[src/rtl/uart_rx_if.sv]
// Serial receive bundle: the line in, the received byte and status strobes out.
// The master side drives rx. The slave side is the receiver.
interface uart_rx_if;
  logic       rx;
  logic [7:0] data_out;
  logic       data_valid;
  logic       frame_err;
  logic       busy;

  modport master (
    output rx,
    input  data_out, data_valid, frame_err, busy
  );

  modport slave (
    input  rx,
    output data_out, data_valid, frame_err, busy
  );
endinterface

[src/rtl/uart_rx.sv]
// 8N1 UART receiver with 16x oversampling.
// The incoming line is synchronised first. A free-running counter produces one
// tick per oversample period. A single registered FSM finds the start bit,
// samples each bit at its centre and checks the stop bit.
// A low stop bit is reported as a framing error. The receiver then parks in
// BRK until the line returns high, so a held-low line cannot re-trigger it.
module uart_rx #(
  parameter int OS_CNT = 651, // clk cycles per oversample tick
  parameter int OS_BIT = 10   // tick counter width, 2**OS_BIT > OS_CNT-1
) (
  input  logic      clk,
  input  logic      rst,
  uart_rx_if.slave  bus
);

  localparam logic [OS_BIT-1:0] OS_MAX = OS_BIT'(OS_CNT - 1);

  typedef enum logic [2:0] {
    IDLE,
    START,
    DATA,
    STOP,
    BRK
  } state_t;

  logic              rx_meta;
  logic              rxs;
  logic [OS_BIT-1:0] os_cnt;
  logic              tick;

  state_t            state;
  logic [3:0]        s;
  logic [2:0]        n;
  logic [7:0]        shift;
  logic [7:0]        data_out_r;
  logic              data_valid_r;
  logic              frame_err_r;
  logic              busy_r;

  // Two-flop synchroniser. Both flops reset to the idle-high line level, so
  // releasing reset does not look like a start edge.
  always_ff @(posedge clk or posedge rst) begin
    if (rst) begin
      rx_meta <= 1'b1;
      rxs     <= 1'b1;
    end else begin
      // NOTE: non-blocking assignments make rxs take the previous rx_meta.
      // With blocking assignments the two flops would collapse into one.
      rx_meta <= bus.rx;
      rxs     <= rx_meta;
    end
  end

  // Free-running oversample counter. It wraps at OS_CNT-1 and never restarts
  // on a start edge, so start detection jitters by up to one tick.
  always_ff @(posedge clk or posedge rst) begin
    if (rst) begin
      os_cnt <= '0;
    end else if (os_cnt == OS_MAX) begin
      os_cnt <= '0;
    end else begin
      os_cnt <= os_cnt + 1'b1;
    end
  end

  assign tick = (os_cnt == OS_MAX);

  // Receive FSM. Every output is registered, and the pulses last one cycle.
  always_ff @(posedge clk or posedge rst) begin
    if (rst) begin
      state        <= IDLE;
      s            <= '0;
      n            <= '0;
      shift        <= '0;
      data_out_r   <= '0;
      data_valid_r <= 1'b0;
      frame_err_r  <= 1'b0;
      busy_r       <= 1'b0;
    end else begin
      // NOTE: the strobes default low on every cycle. Only the branch that
      // finishes a frame raises them, which gives exactly one-cycle pulses.
      data_valid_r <= 1'b0;
      frame_err_r  <= 1'b0;

      case (state)
        IDLE: begin
          // Leave IDLE on any cycle, so a start edge is seen without waiting for a tick.
          if (!rxs) begin
            state  <= START;
            s      <= '0;
            n      <= '0;
            busy_r <= 1'b1;
          end
        end

        START: begin
          if (tick) begin
            if (s == 4'd7) begin
              // Mid start bit: the line must still be low, otherwise it was a glitch.
              if (!rxs) begin
                state <= DATA;
                s     <= '0;
              end else begin
                state  <= IDLE;
                busy_r <= 1'b0;
              end
            end else begin
              s <= s + 4'd1;
            end
          end
        end

        DATA: begin
          if (tick) begin
            if (s == 4'd15) begin
              // Bit centre. The line is LSB first, so each bit shifts in from the top.
              shift <= {rxs, shift[7:1]};
              s     <= '0;
              n     <= n + 3'd1;
              if (n == 3'd7) begin
                state <= STOP;
              end
            end else begin
              s <= s + 4'd1;
            end
          end
        end

        STOP: begin
          if (tick) begin
            if (s == 4'd15) begin
              s <= '0;
              if (rxs) begin
                data_out_r   <= shift;
                data_valid_r <= 1'b1;
                state        <= IDLE;
                busy_r       <= 1'b0;
              end else begin
                frame_err_r <= 1'b1;
                state       <= BRK;
              end
            end else begin
              s <= s + 4'd1;
            end
          end
        end

        BRK: begin
          // Wait here until the line is released. A held-low line must not start a new frame.
          if (tick && rxs) begin
            state  <= IDLE;
            busy_r <= 1'b0;
          end
        end

        default: begin
          state  <= IDLE;
          busy_r <= 1'b0;
        end
      endcase
    end
  end

  assign bus.data_out   = data_out_r;
  assign bus.data_valid = data_valid_r;
  assign bus.frame_err  = frame_err_r;
  assign bus.busy       = busy_r;

endmodule

[src/flat_wrapper.sv]
// flat-port wrapper written by rule: the top's interface ports become plain ports
module uart_rx_flat 
#(
  parameter int OS_CNT = 651,                                  
  parameter int OS_BIT = 10                                              
)
  (clk, rst, bus_rx, bus_data_out, bus_data_valid, bus_frame_err, bus_busy);
  uart_rx_if bus_i ();
  input  logic clk;
  input  logic rst;
  input wire logic [$bits(bus_i.rx)-1:0] bus_rx;
  output wire logic [$bits(bus_i.data_out)-1:0] bus_data_out;
  output wire logic [$bits(bus_i.data_valid)-1:0] bus_data_valid;
  output wire logic [$bits(bus_i.frame_err)-1:0] bus_frame_err;
  output wire logic [$bits(bus_i.busy)-1:0] bus_busy;
  assign bus_i.rx = bus_rx;
  assign bus_data_out = bus_i.data_out;
  assign bus_data_valid = bus_i.data_valid;
  assign bus_frame_err = bus_i.frame_err;
  assign bus_busy = bus_i.busy;
  uart_rx #(.OS_CNT(OS_CNT), .OS_BIT(OS_BIT)) u_core (.clk(clk), .rst(rst), .bus(bus_i));
endmodule
[config.mk]
export PLATFORM = asap7
export DESIGN_NAME = uart_rx_flat
export DESIGN_NICKNAME = d
export VERILOG_FILES = /design/src/rtl/uart_rx_if.sv /design/src/rtl/uart_rx.sv /design/src/flat_wrapper.sv
export SDC_FILE = /design/constraint.sdc
export NUM_CORES = 1
export LEC_CHECK = 0
export BUFFER_PORTS_ARGS = -buffer_cell BUFx2_ASAP7_75t_R
export CORE_ASPECT_RATIO = 1.25
export CORE_MARGIN = 2
export CORE_UTILIZATION = 40
export CORNER = WC
export CTS_CLUSTER_DIAMETER = 5
export DETAILED_ROUTE_END_ITERATION = 8
export SLEW_MARGIN = 25
export SYNTH_ARGS = -nofsm -noshare
export SYNTH_HDL_FRONTEND = slang
export SYNTH_SLANG_ARGS = --single-unit
[constraint.sdc]
# times in ps, capacitances in fF
create_clock -name clk -period 589 [get_ports clk]
set_clock_uncertainty 5 [all_clocks]
set_input_delay 58.9 -clock clk [delete_from_list [all_inputs] [get_ports clk]]
set_output_delay 58.9 -clock clk [all_outputs]
set_load 1 [all_outputs]
==> reports/results.txt, run 1 <==
Total GRT Usage: 0.04117
I/O pin cnt: 14
core outline area: 73.48 sq um
# Post-CTS Setup Buffers: 0
flops & latches, synth: 41
grt total ovfl: 0
Avg Cell Area, Syn: 0.1476 sq um
Finished Layout Cells: 340
final number of hold-violating endpoints: 0
Synth top area share: 0.5038
clk buf depth: 2
required time of the critical path: 635 ps
leading post-synthesis cells by cell area: DFFASRHQNx1 (50%), AOI21x1 (7.6%), AND2x2 (7.4%), INVx1 (4.3%), AO21x1 (3.1%)
Diodes inserted: 0
# H-tree levels: 2
VDD IR max: 0.9607 mV
CP Data Arrival Time: 544 ps
worst-path cell chain: OR3x1, OR2x2, OR4x1, OR4x1, OAI21x1
Num CTS Buffers: 5
fill count: 412
Initial Utilization: 0.4198
DRT antenna net count: 0
pin count of the biggest net entering global routing: 23
Tightest Hold Check Type: in2async
leakage: 402.2 nW
Worst-path clk slew: 63 ps
Crit-path slowest cell: DFFASRHQNx1
Port Buf Inserts: 13
first-pass GRT wire length: 897 um
final net count: 272
Max stage delay on crit path: 129 ps
CTS root buf: BUFx2
largest area contributor in the netlist: DFFASRHQNx1
post-DR vias/cell: 5.900
Worst-Margin Slew: 178.6 ps
layout cell share with drive strength beyond 1: 0.2778
placed insts: 329
crit end category: flop
Synth cell types: 34
RSZ-0062 raised after global routing: false
via count: 2006
Ys Warns: 1
Crit Path Category: reg2reg
Tmin final: 498.0 ps
1st-pass router iterations: 3
GP Congestion: 0.5396
routed wire length: 524 um
Clk Latency, worst-skew pair: 82 ps
final setup fails: 0
DRT iter0 DRCs: 60
Total Neg Setup Slack: 0 ps
area grow syn2layout: 17.58%
sequential fraction of the synthesis area: 0.5038
final core utilization: 0.4937
worst r2r src: u_core.s[0]$_DFFE_PP0P_
die height: 13.82 um
final max-slew violation count: 0
Final Cycle Share: 0.8455
largest fanout on the critical path: 13
clock sink count: 41
DRC viols: 0
crit start category: flop
Post-Syn Instances: 209
Max Clock Freq: 2.008 GHz
wire per inst: 1.541 um
WHS: 13.93 ps
most used cell, CP: OR4x1
FP Rows: 35
die width: 11.86 um
die area: 163.8 sq um
DP Wirelength: 418.6 um
Mapped Area: 30.85 sq um
vias in the first global route: 1894
Power Dens Cells: 2099 nW/um^2
status: finished clean
launch point of the worst path: u_core.s[0]$_DFFE_PP0P_
max cap viols: 0
Slew headroom: 0.4420
CTS tree: built
commonest cells after routing, fill and taps aside: DFFASRHQNx1 (41), TIEHIx1 (41), INVx1 (29)
critical path, delay by kind of cell, from the launching register on:
kind	cells	cell delay, ps
AND/OR/NAND/NOR	4	316
flip-flops	1	129
AO/OA/AOI/OAI	1	15
logic make-up (layout without fill, tap and decap cells):
kind of cell / count (synthesis) / count (layout) / synth area share
simple gates: 78 / 78 / 0.2387
compound gates: 48 / 48 / 0.1758
flops: 41 / 41 / 0.5038
buf+inv: 37 / 58 / 0.05955
xor+xnor: 4 / 4 / 0.02079
other cells: 1 / 41 / 0.001418
state kept, by name, indices dropped and copies added (netlist names):
signal	flops
u_core.bus.busy	1
u_core.bus.data_out	8
u_core.bus.data_valid	1
u_core.bus.frame_err	1
u_core.n	3
u_core.os_cnt	10
u_core.rx_meta	1
u_core.rxs	1
u_core.s	4
u_core.shift	8
u_core.state	3
stage by stage:
stage | power, mW | worst slack (ps) | instance area (sq um)
floorplan | 0.04259 | 151.6 | 32.60
global route | 0.07967 | 73.93 | 36.28
global placement | 0.04320 | 108.8 | 35.36
CTS | 0.07699 | 93.42 | 36.28
detailed placement | 0.04321 | 102.8 | 35.36
finish | 0.07613 | 90.99 | 36.28
final timing paths:
path	to	slack (ps)	depth (start not counted)
setup / recovery	u_core.n[2]$_DFFE_PP0P_	91	5
hold / removal	u_core.os_cnt[1]$_DFF_PP0_	14	3
setup reg to reg	u_core.n[2]$_DFFE_PP0P_	91	5
hold reg to reg	u_core.rxs$_DFF_PP1_	62	1
max in group asynchronous	u_core.state[1]$_DFFE_PP0P_	409	4
min in group clk	u_core.rx_meta$_DFF_PP1_	17	3
layer usage:
layer / track usage / wire, um
M6: 0 / 0
M3: 0.08922 / 291
M5: 0.01275 / 14
M2: 0.08413 / 191
M7: 0 / 0
M4: 0.01287 / 27
synthesized netlist by cell type:
cell type	count
AND2x2	26
AND3x1	9
AND3x2	1
AND4x1	2
AND4x2	1
AND5x1	1
AND5x2	1
AO21x1	11
AO21x2	1
AO22x1	1
AO32x1	1
AOI21x1	20
BUFx2	3
BUFx3	2
DFFASRHQNx1	41
INVx1	30
INVx2	1
INVx3	1
NAND2x1	11
NOR2x1	3
OA211x2	3
OA21x2	3
OA31x2	1
OA33x2	1
OAI21x1	4
OAI22x1	2
OR2x2	3
OR3x1	8
OR4x1	8
OR4x2	1
OR5x1	3
TIEHIx1	1
XNOR2x2	1
XOR2x2	3
where the power goes:
part           internal [mW]  switching [mW]  leakage, nW
Sequential            0.0380        0.000198         81.5
Clock                 0.0126          0.0214         10.5
Combinational       0.000626         0.00297          310
layout make-up:
class / instances / area [sq um] / area share
Sequential cell: 41 / 15.54 / 0.4285
Multi-Input combinational cell: 130 / 13.43 / 0.3702
Tap cell: 70 / 2.041 / 0.05627
Tie cell: 41 / 1.793 / 0.04944
Inverter: 32 / 1.458 / 0.04019
Timing Repair Buffer: 18 / 1.312 / 0.03617
Clock buffer: 6 / 0.5395 / 0.01487
Clock inverter: 2 / 0.1604 / 0.004421
what timing repair did:
| item | in CTS | in global routing |
|---|---|---|
| endpoints found under the setup margin | 0 | 0 |
| gates resized for setup | 0 | 0 |
| endpoints found under the hold margin | 18 | 0 |
| hold buffers | 3 | 0 |
Note: power is estimated with default switching activity, not from simulation.
==> run 2, diff against run 1 <==
- clock period: 589 -> 405 ps (I/O delays scaled with it)
==> run 2 against run 1 <==
  * The flow now finishes with violations (negative setup slack)
  * Global-route usage grew 0.49 points
  * Power up 59%
  * Die area unchanged
  * Hold slack gained 7.7 ps
  * Sequential power up 45%
  * Cell area up 16%
  * Via count grew 13%
  * Clock power rose by 73%
  * Non-clock buffer count increased by 58
  * Core utilization increased by 7.7 points
==> reports/results.txt, run 2 (synthesis gave the netlist of run 1 again) <==
status: complete, but fails checks
violated checks: negative setup slack
Crit-path slowest cell: DFFASRHQNx1
leakage: 566.2 nW (+41%)
commonest cells after routing, fill and taps aside: BUFx2 (59), DFFASRHQNx1 (41), TIEHIx1 (41)
area grow syn2layout: 36.01%
worst r2r src: u_core.os_cnt[2]$_DFF_PP0_
Num CTS Buffers: 5 (unchanged)
launch point of the worst path: u_core.os_cnt[2]$_DFF_PP0_
Max Clock Freq: 2.386 GHz (+19%)
CTS tree: built
post-DR vias/cell: 5.709 (-3.2%)
Tmin final: 419.0 ps (-78.97 ps)
most used cell, CP: OR3x1
layout cell share with drive strength beyond 1: 0.4146 (+0.1369)
Worst-Margin Slew: 140.4 ps (-38.13 ps)
wire per inst: 1.487 um (-3.5%)
pin count of the biggest net entering global routing: 23 (unchanged)
GP Congestion: 0.5488 (+1.7%)
worst-path cell chain: BUFx3, OR4x2, OR3x1, OR3x1, OA211x2, AO21x2
Power Dens Cells: 2879 nW/um^2 (+37%)
Final WS setup: -14.04 ps (-105.0 ps)
Clk Latency, worst-skew pair: 83 ps (about the same)
clk buf depth: 2 (unchanged)
most common cell after layout, fill and taps aside: BUFx2
final core utilization: 0.5710 (+0.07738)
Total Neg Setup Slack: -129.7 ps (-129.7 ps)
via count: 2272 (+13%)
Worst Path Buf+Inv: 1 (+1)
largest fanout on the critical path: 4 (-9)
Initial Utilization: 0.4198 (unchanged)
clock sink count: 41 (unchanged)
Worst Reg2Reg Path Length in Cells: 6 (+1)
# H-tree levels: 2 (unchanged)
DRT iter0 DRCs: 37 (-38%)
Worst-path clk slew: 59 ps (-4 ps)
FP Rows: 35 (unchanged)
DRT antenna net count: 0 (unchanged)
Final Cycle Share: 1.035 (+0.1891)
DRC viols: 0 (unchanged)
required time of the critical path: 483 ps (-152 ps)
CP top delay family: simple AND/OR/NAND/NOR gates
DP Wirelength: 450 um (+7.5%)
die height: 13.82 um (unchanged)
flip-flop count of the largest register after layout: 10 (unchanged)
CTS root buf: BUFx2
final number of hold-violating endpoints: 0 (unchanged)
Hold Startpoint: bus_rx
Diodes inserted: 0 (unchanged)
routed wire length: 592 um (+13%)
Worst Hold Depth: 4
Worst R2R Setup Slack: -14 ps (-105 ps)
VDD IR max: 1.660 mV (+73%)
first-pass GRT wire length: 999 um (+11%)
Slew headroom: 0.5611 (+0.1192)
Largest Register: u_core.os_cnt
Tightest Hold Check Type: in2reg
crit start category: flop
CP Data Arrival Time: 497 ps (-47 ps)
die area: 163.8 sq um (unchanged)
die width: 11.86 um (unchanged)
Total GRT Usage: 0.04605 (+0.004882)
FF-to-FF End: u_core.os_cnt[9]$_DFF_PP0_
vias in the first global route: 2156 (+14%)
1st-pass router iterations: 3 (unchanged)
max cap viols: 0 (unchanged)
grt total ovfl: 0 (unchanged)
Min-Delay Endpoint: u_core.rx_meta$_DFF_PP1_
Crit Path Category: reg2reg
WHS: 21.67 ps (+7.739 ps)
core outline area: 73.48 sq um (unchanged)
I/O pin cnt: 14 (unchanged)
Max stage delay on crit path: 105 ps (-24 ps)
Port Buf Inserts: 13 (unchanged)
RSZ-0062 raised after global routing: true
fin area: 41.96 sq um (+16%)
final setup fails: 20 (+20)
final net count: 330 (+21%)
crit end category: flop
Post-DP Area: 38.94 sq um (+10%)
final max-slew violation count: 0 (unchanged)
run 2: area by class of cell:
cell class | count | area (sq um)
Fill cell | 441 | 31.52
Sequential cell | 41 | 15.54
Multi-Input combinational cell | 130 | 14.04
Timing Repair Buffer | 76 | 6.211
Tap cell | 70 | 2.041
Tie cell | 41 | 1.793
Inverter | 32 | 1.473
Clock buffer | 7 | 0.7727
Clock inverter | 1 | 0.08748
run 2: what timing repair did:
action	CTS	global route
hold endpoints to repair	20	1
pin swaps	9	8
gates cloned	1	0
hold buffers	4	1
resized for setup	10	8
endpoints found under the setup margin	26	29
setup buffers	12	4
run 2: how the worst max path moves through the flow:
stage | endpoint | cells after the start
floorplan | u_core.os_cnt[9]$_DFF_PP0_ | 5
global placement | u_core.os_cnt[9]$_DFF_PP0_ | 6
detailed placement | u_core.os_cnt[9]$_DFF_PP0_ | 6
CTS | u_core.os_cnt[9]$_DFF_PP0_ | 6
global route | u_core.os_cnt[9]$_DFF_PP0_ | 6
finish | u_core.os_cnt[9]$_DFF_PP0_ | 6
run 2: power by group:
group | total [mW] | internal, mW | switching [mW]
registers | 0.0554 | 0.0552 | 0.000128
logic | 0.00649 | 0.00133 | 0.00468
clock network | 0.0589 | 0.0272 | 0.0317
total | 0.121 | 0.0838 | 0.0365
run 2: routing by layer:
layer  track usage  vias to the layer above  wire [um]
M7               0                        -          0
M6               0                        0          0
M5         0.01545                        0         19
M4         0.01312                       15         28
M3         0.09686                       85        318
M2         0.09788                     1272        226
M1               -                      900          -
run 2: metrics by stage:
step	total power [mW]	std cells	setup WS, ps
global route	0.1247	398	-23.54
global placement	0.06307	368	-11.43
detailed placement	0.06312	368	-13.93
CTS	0.1214	393	-18.10
floorplan	0.06180	249	-22.07
finish	0.1208	398	-14.04
run 2: worst reg2reg max path, stage delays in order (launching register included):
cell	delay [ps]
DFFASRHQNx1	105
BUFx3	37
OR4x2	72
OR3x1	48
OR3x1	60
OA211x2	54
AO21x2	39
==> run 3, diff against run 2 <==
- clock period: 405 -> 455 ps (I/O delays scaled with it)
==> run 3 against run 2 <==
  * Largest cell class unchanged
  * Final cell count fell by 11%
  * Non-clock buffer count fell by 41
  * Hold slack got worse by 20 ps
  * Core utilization decreased by 6.1 points
  * The flow now finishes without violations
==> reports/results.txt, run 3 (synthesis gave the netlist of run 1 again) <==
status: finished clean
first-pass GRT wire length: 918 um (-8.1%)
grt total ovfl: 0 (unchanged)
FP Rows: 35 (unchanged)
Power Dens Cells: 2600 nW/um^2 (-9.7%)
final core utilization: 0.5099 (-0.06111)
Tmin final: 435.6 ps (+16.60 ps)
switching part of the total: 0.3083 (+0.006403)
via count: 2006 (-12%)
Final Cycle Share: 0.9575 (-0.07721)
final net count: 289 (-12%)
GP Congestion: 0.5465 (-0.42%)
vias in the first global route: 1961 (-9.0%)
Max Clock Freq: 2.295 GHz (-3.8%)
DP Wirelength: 415.1 um (-7.8%)
flip-flop count of the largest register after layout: 10 (unchanged)
Num CTS Buffers: 5 (unchanged)
Net Switching: 0.03003 mW (-18%)
RSZ-0062 raised after global routing: false
Diodes inserted: 0 (unchanged)
die area: 163.8 sq um (unchanged)
Worst-Margin Slew: 127.0 ps (-13.48 ps)
Largest Register: u_core.os_cnt
Clock Power Share: 0.438 (-0.049)
core outline area: 73.48 sq um (unchanged)
CTS root buf: BUFx2
VDD IR max: 1.009 mV (-39%)
final setup fails: 0 (-100%)
layout cell share with drive strength beyond 1: 0.3182 (-0.09645)
commonest cells after routing, fill and taps aside: DFFASRHQNx1 (41), TIEHIx1 (41), BUFx2 (39)
Total Neg Setup Slack: 0 ps (+129.7 ps)
crit start category: flop
die width: 11.86 um (unchanged)
CTS tree: built
post-CTS resize count: 0 (-10)
Flop pwr share: 0.507 (+0.048)
worst-path cell chain: INVx1, OR3x1, OR4x1, BUFx2, AOI21x1
1st-pass router iterations: 4 (+1)
placed insts: 344 (-6.5%)
clock sink count: 41 (unchanged)
CP Data Arrival Time: 484 ps (-13 ps)
Initial Utilization: 0.4198 (unchanged)
Max stage delay on crit path: 138 ps (+32 ps)
final max-slew violation count: 0 (unchanged)
max cap viols: 0 (unchanged)
DRT iter0 DRCs: 57 (+54%)
clk buf depth: 2 (unchanged)
Slew headroom: 0.6032 (+0.04211)
I/O pin cnt: 14 (unchanged)
routed wire length: 523 um (-12%)
cell-internal power: 0.06697 mW (-20%)
Crit Path Category: reg2reg
Total GRT Usage: 0.04244 (-0.003618)
Crit-path slowest cell: DFFASRHQNx1
leakage: 430.7 nW (-24%)
Clk Latency, worst-skew pair: 81 ps (-2 ps)
largest fanout on the critical path: 7 (+3)
die height: 13.82 um (unchanged)
DRT antenna net count: 0 (unchanged)
Finished Layout Cells: 356 (-11%)
dpl ws: 20.98 ps (+34.91 ps)
wire per inst: 1.469 um (-1.2%)
fill count: 398 (-9.8%)
Worst-path clk slew: 59 ps (about the same)
post-DR vias/cell: 5.635 (-1.3%)
Comb power frac: 0.055 (about the same)
crit end category: flop
DRC viols: 0 (unchanged)
area grow syn2layout: 21.46%
Final WS setup: 19.36 ps (+33.40 ps)
required time of the critical path: 504 ps (+21 ps)
final number of hold-violating endpoints: 0 (unchanged)
Tightest Hold Check Type: in2async
# H-tree levels: 2 (unchanged)
pin count of the biggest net entering global routing: 24 (+4.3%)
Port Buf Inserts: 13 (unchanged)
==> run 3: repair_timing <==
item                                   in CTS  in global routing
hold buffers                                3                  1
setup buffers                               0                  1
endpoints found under the hold margin      19                  1
setup endpoints to repair                   0                  7
==> run 3: layout make-up <==
type | instances | area (sq um) | share of cell area
multi-input cells | 130 | 13.43 | 0.3584
well taps | 70 | 2.041 | 0.05447
clock inverters | 1 | 0.07290 | 0.001946
repair buffers | 35 | 2.566 | 0.06848
tie cells | 41 | 1.793 | 0.04786
inverters | 32 | 1.458 | 0.03891
flip-flops and latches | 41 | 15.54 | 0.4148
clock buffers | 6 | 0.5686 | 0.01518
==> run 3: per-stage QoR <==
step | total power, mW | hold slack (ps) | cell area, sq um
2_1_floorplan | 0.05503 | 21.64 | 32.60
3_3_place_gp | 0.05595 | 47.66 | 36.46
3_5_place_dp | 0.05596 | 47.44 | 36.46
4_1_cts | 0.09879 | 1.734 | 37.32
5_1_grt | 0.1020 | 1.416 | 37.47
6_report | 0.09743 | 1.406 | 37.47
==> run 3: final timing paths <==
path / from / endpoint / slack, ps / cells after the start
max: u_core.state[0]$_DFFE_PP0P_ / u_core.shift[5]$_DFFE_PP0P_ / 19 / 5
min: rst / u_core.shift[7]$_DFFE_PP0P_ / 1 / 3
max reg2reg: u_core.state[0]$_DFFE_PP0P_ / u_core.shift[5]$_DFFE_PP0P_ / 19 / 5
min reg2reg: u_core.rx_meta$_DFF_PP1_ / u_core.rxs$_DFF_PP1_ / 62 / 1
max in group asynchronous: rst / u_core.n[2]$_DFFE_PP0P_ / 308 / 4
min in group clk: bus_rx / u_core.rx_meta$_DFF_PP1_ / 32 / 4
==> run 3: routing by layer <==
metal  vias up  GRT usage  share of wire  wire (um)
M1         817          -              -          -
M2        1120    0.09386           0.40        211
M3          58    0.08704           0.53        275
M4          11    0.01361          0.052         27
M5           0    0.01153          0.017          9
M6           0          0              0          0
M7           -          0              0          0
==> run 3: power groups by stage <==
| stage | Sequential [mW] | Clock [mW] | Combinational (mW) |
|---|---|---|---|
| 2_1_floorplan | 0.0512 | 0 | 0.00384 |
| 3_3_place_gp | 0.0511 | 0 | 0.00487 |
| 5_1_grt | 0.0494 | 0.0467 | 0.00594 |
| 4_1_cts | 0.0494 | 0.0442 | 0.00521 |
| 6_report | 0.0494 | 0.0427 | 0.00538 |
| 3_5_place_dp | 0.0511 | 0 | 0.00488 |
==> run 3: critical path: cells and delay by family (launching register included) <==
family | cells | cell delay, ps
and+or+nand+nor | 2 | 144
DFF | 1 | 138
buffers and inverters | 2 | 97
AOI/OAI and AO/OA | 1 | 23
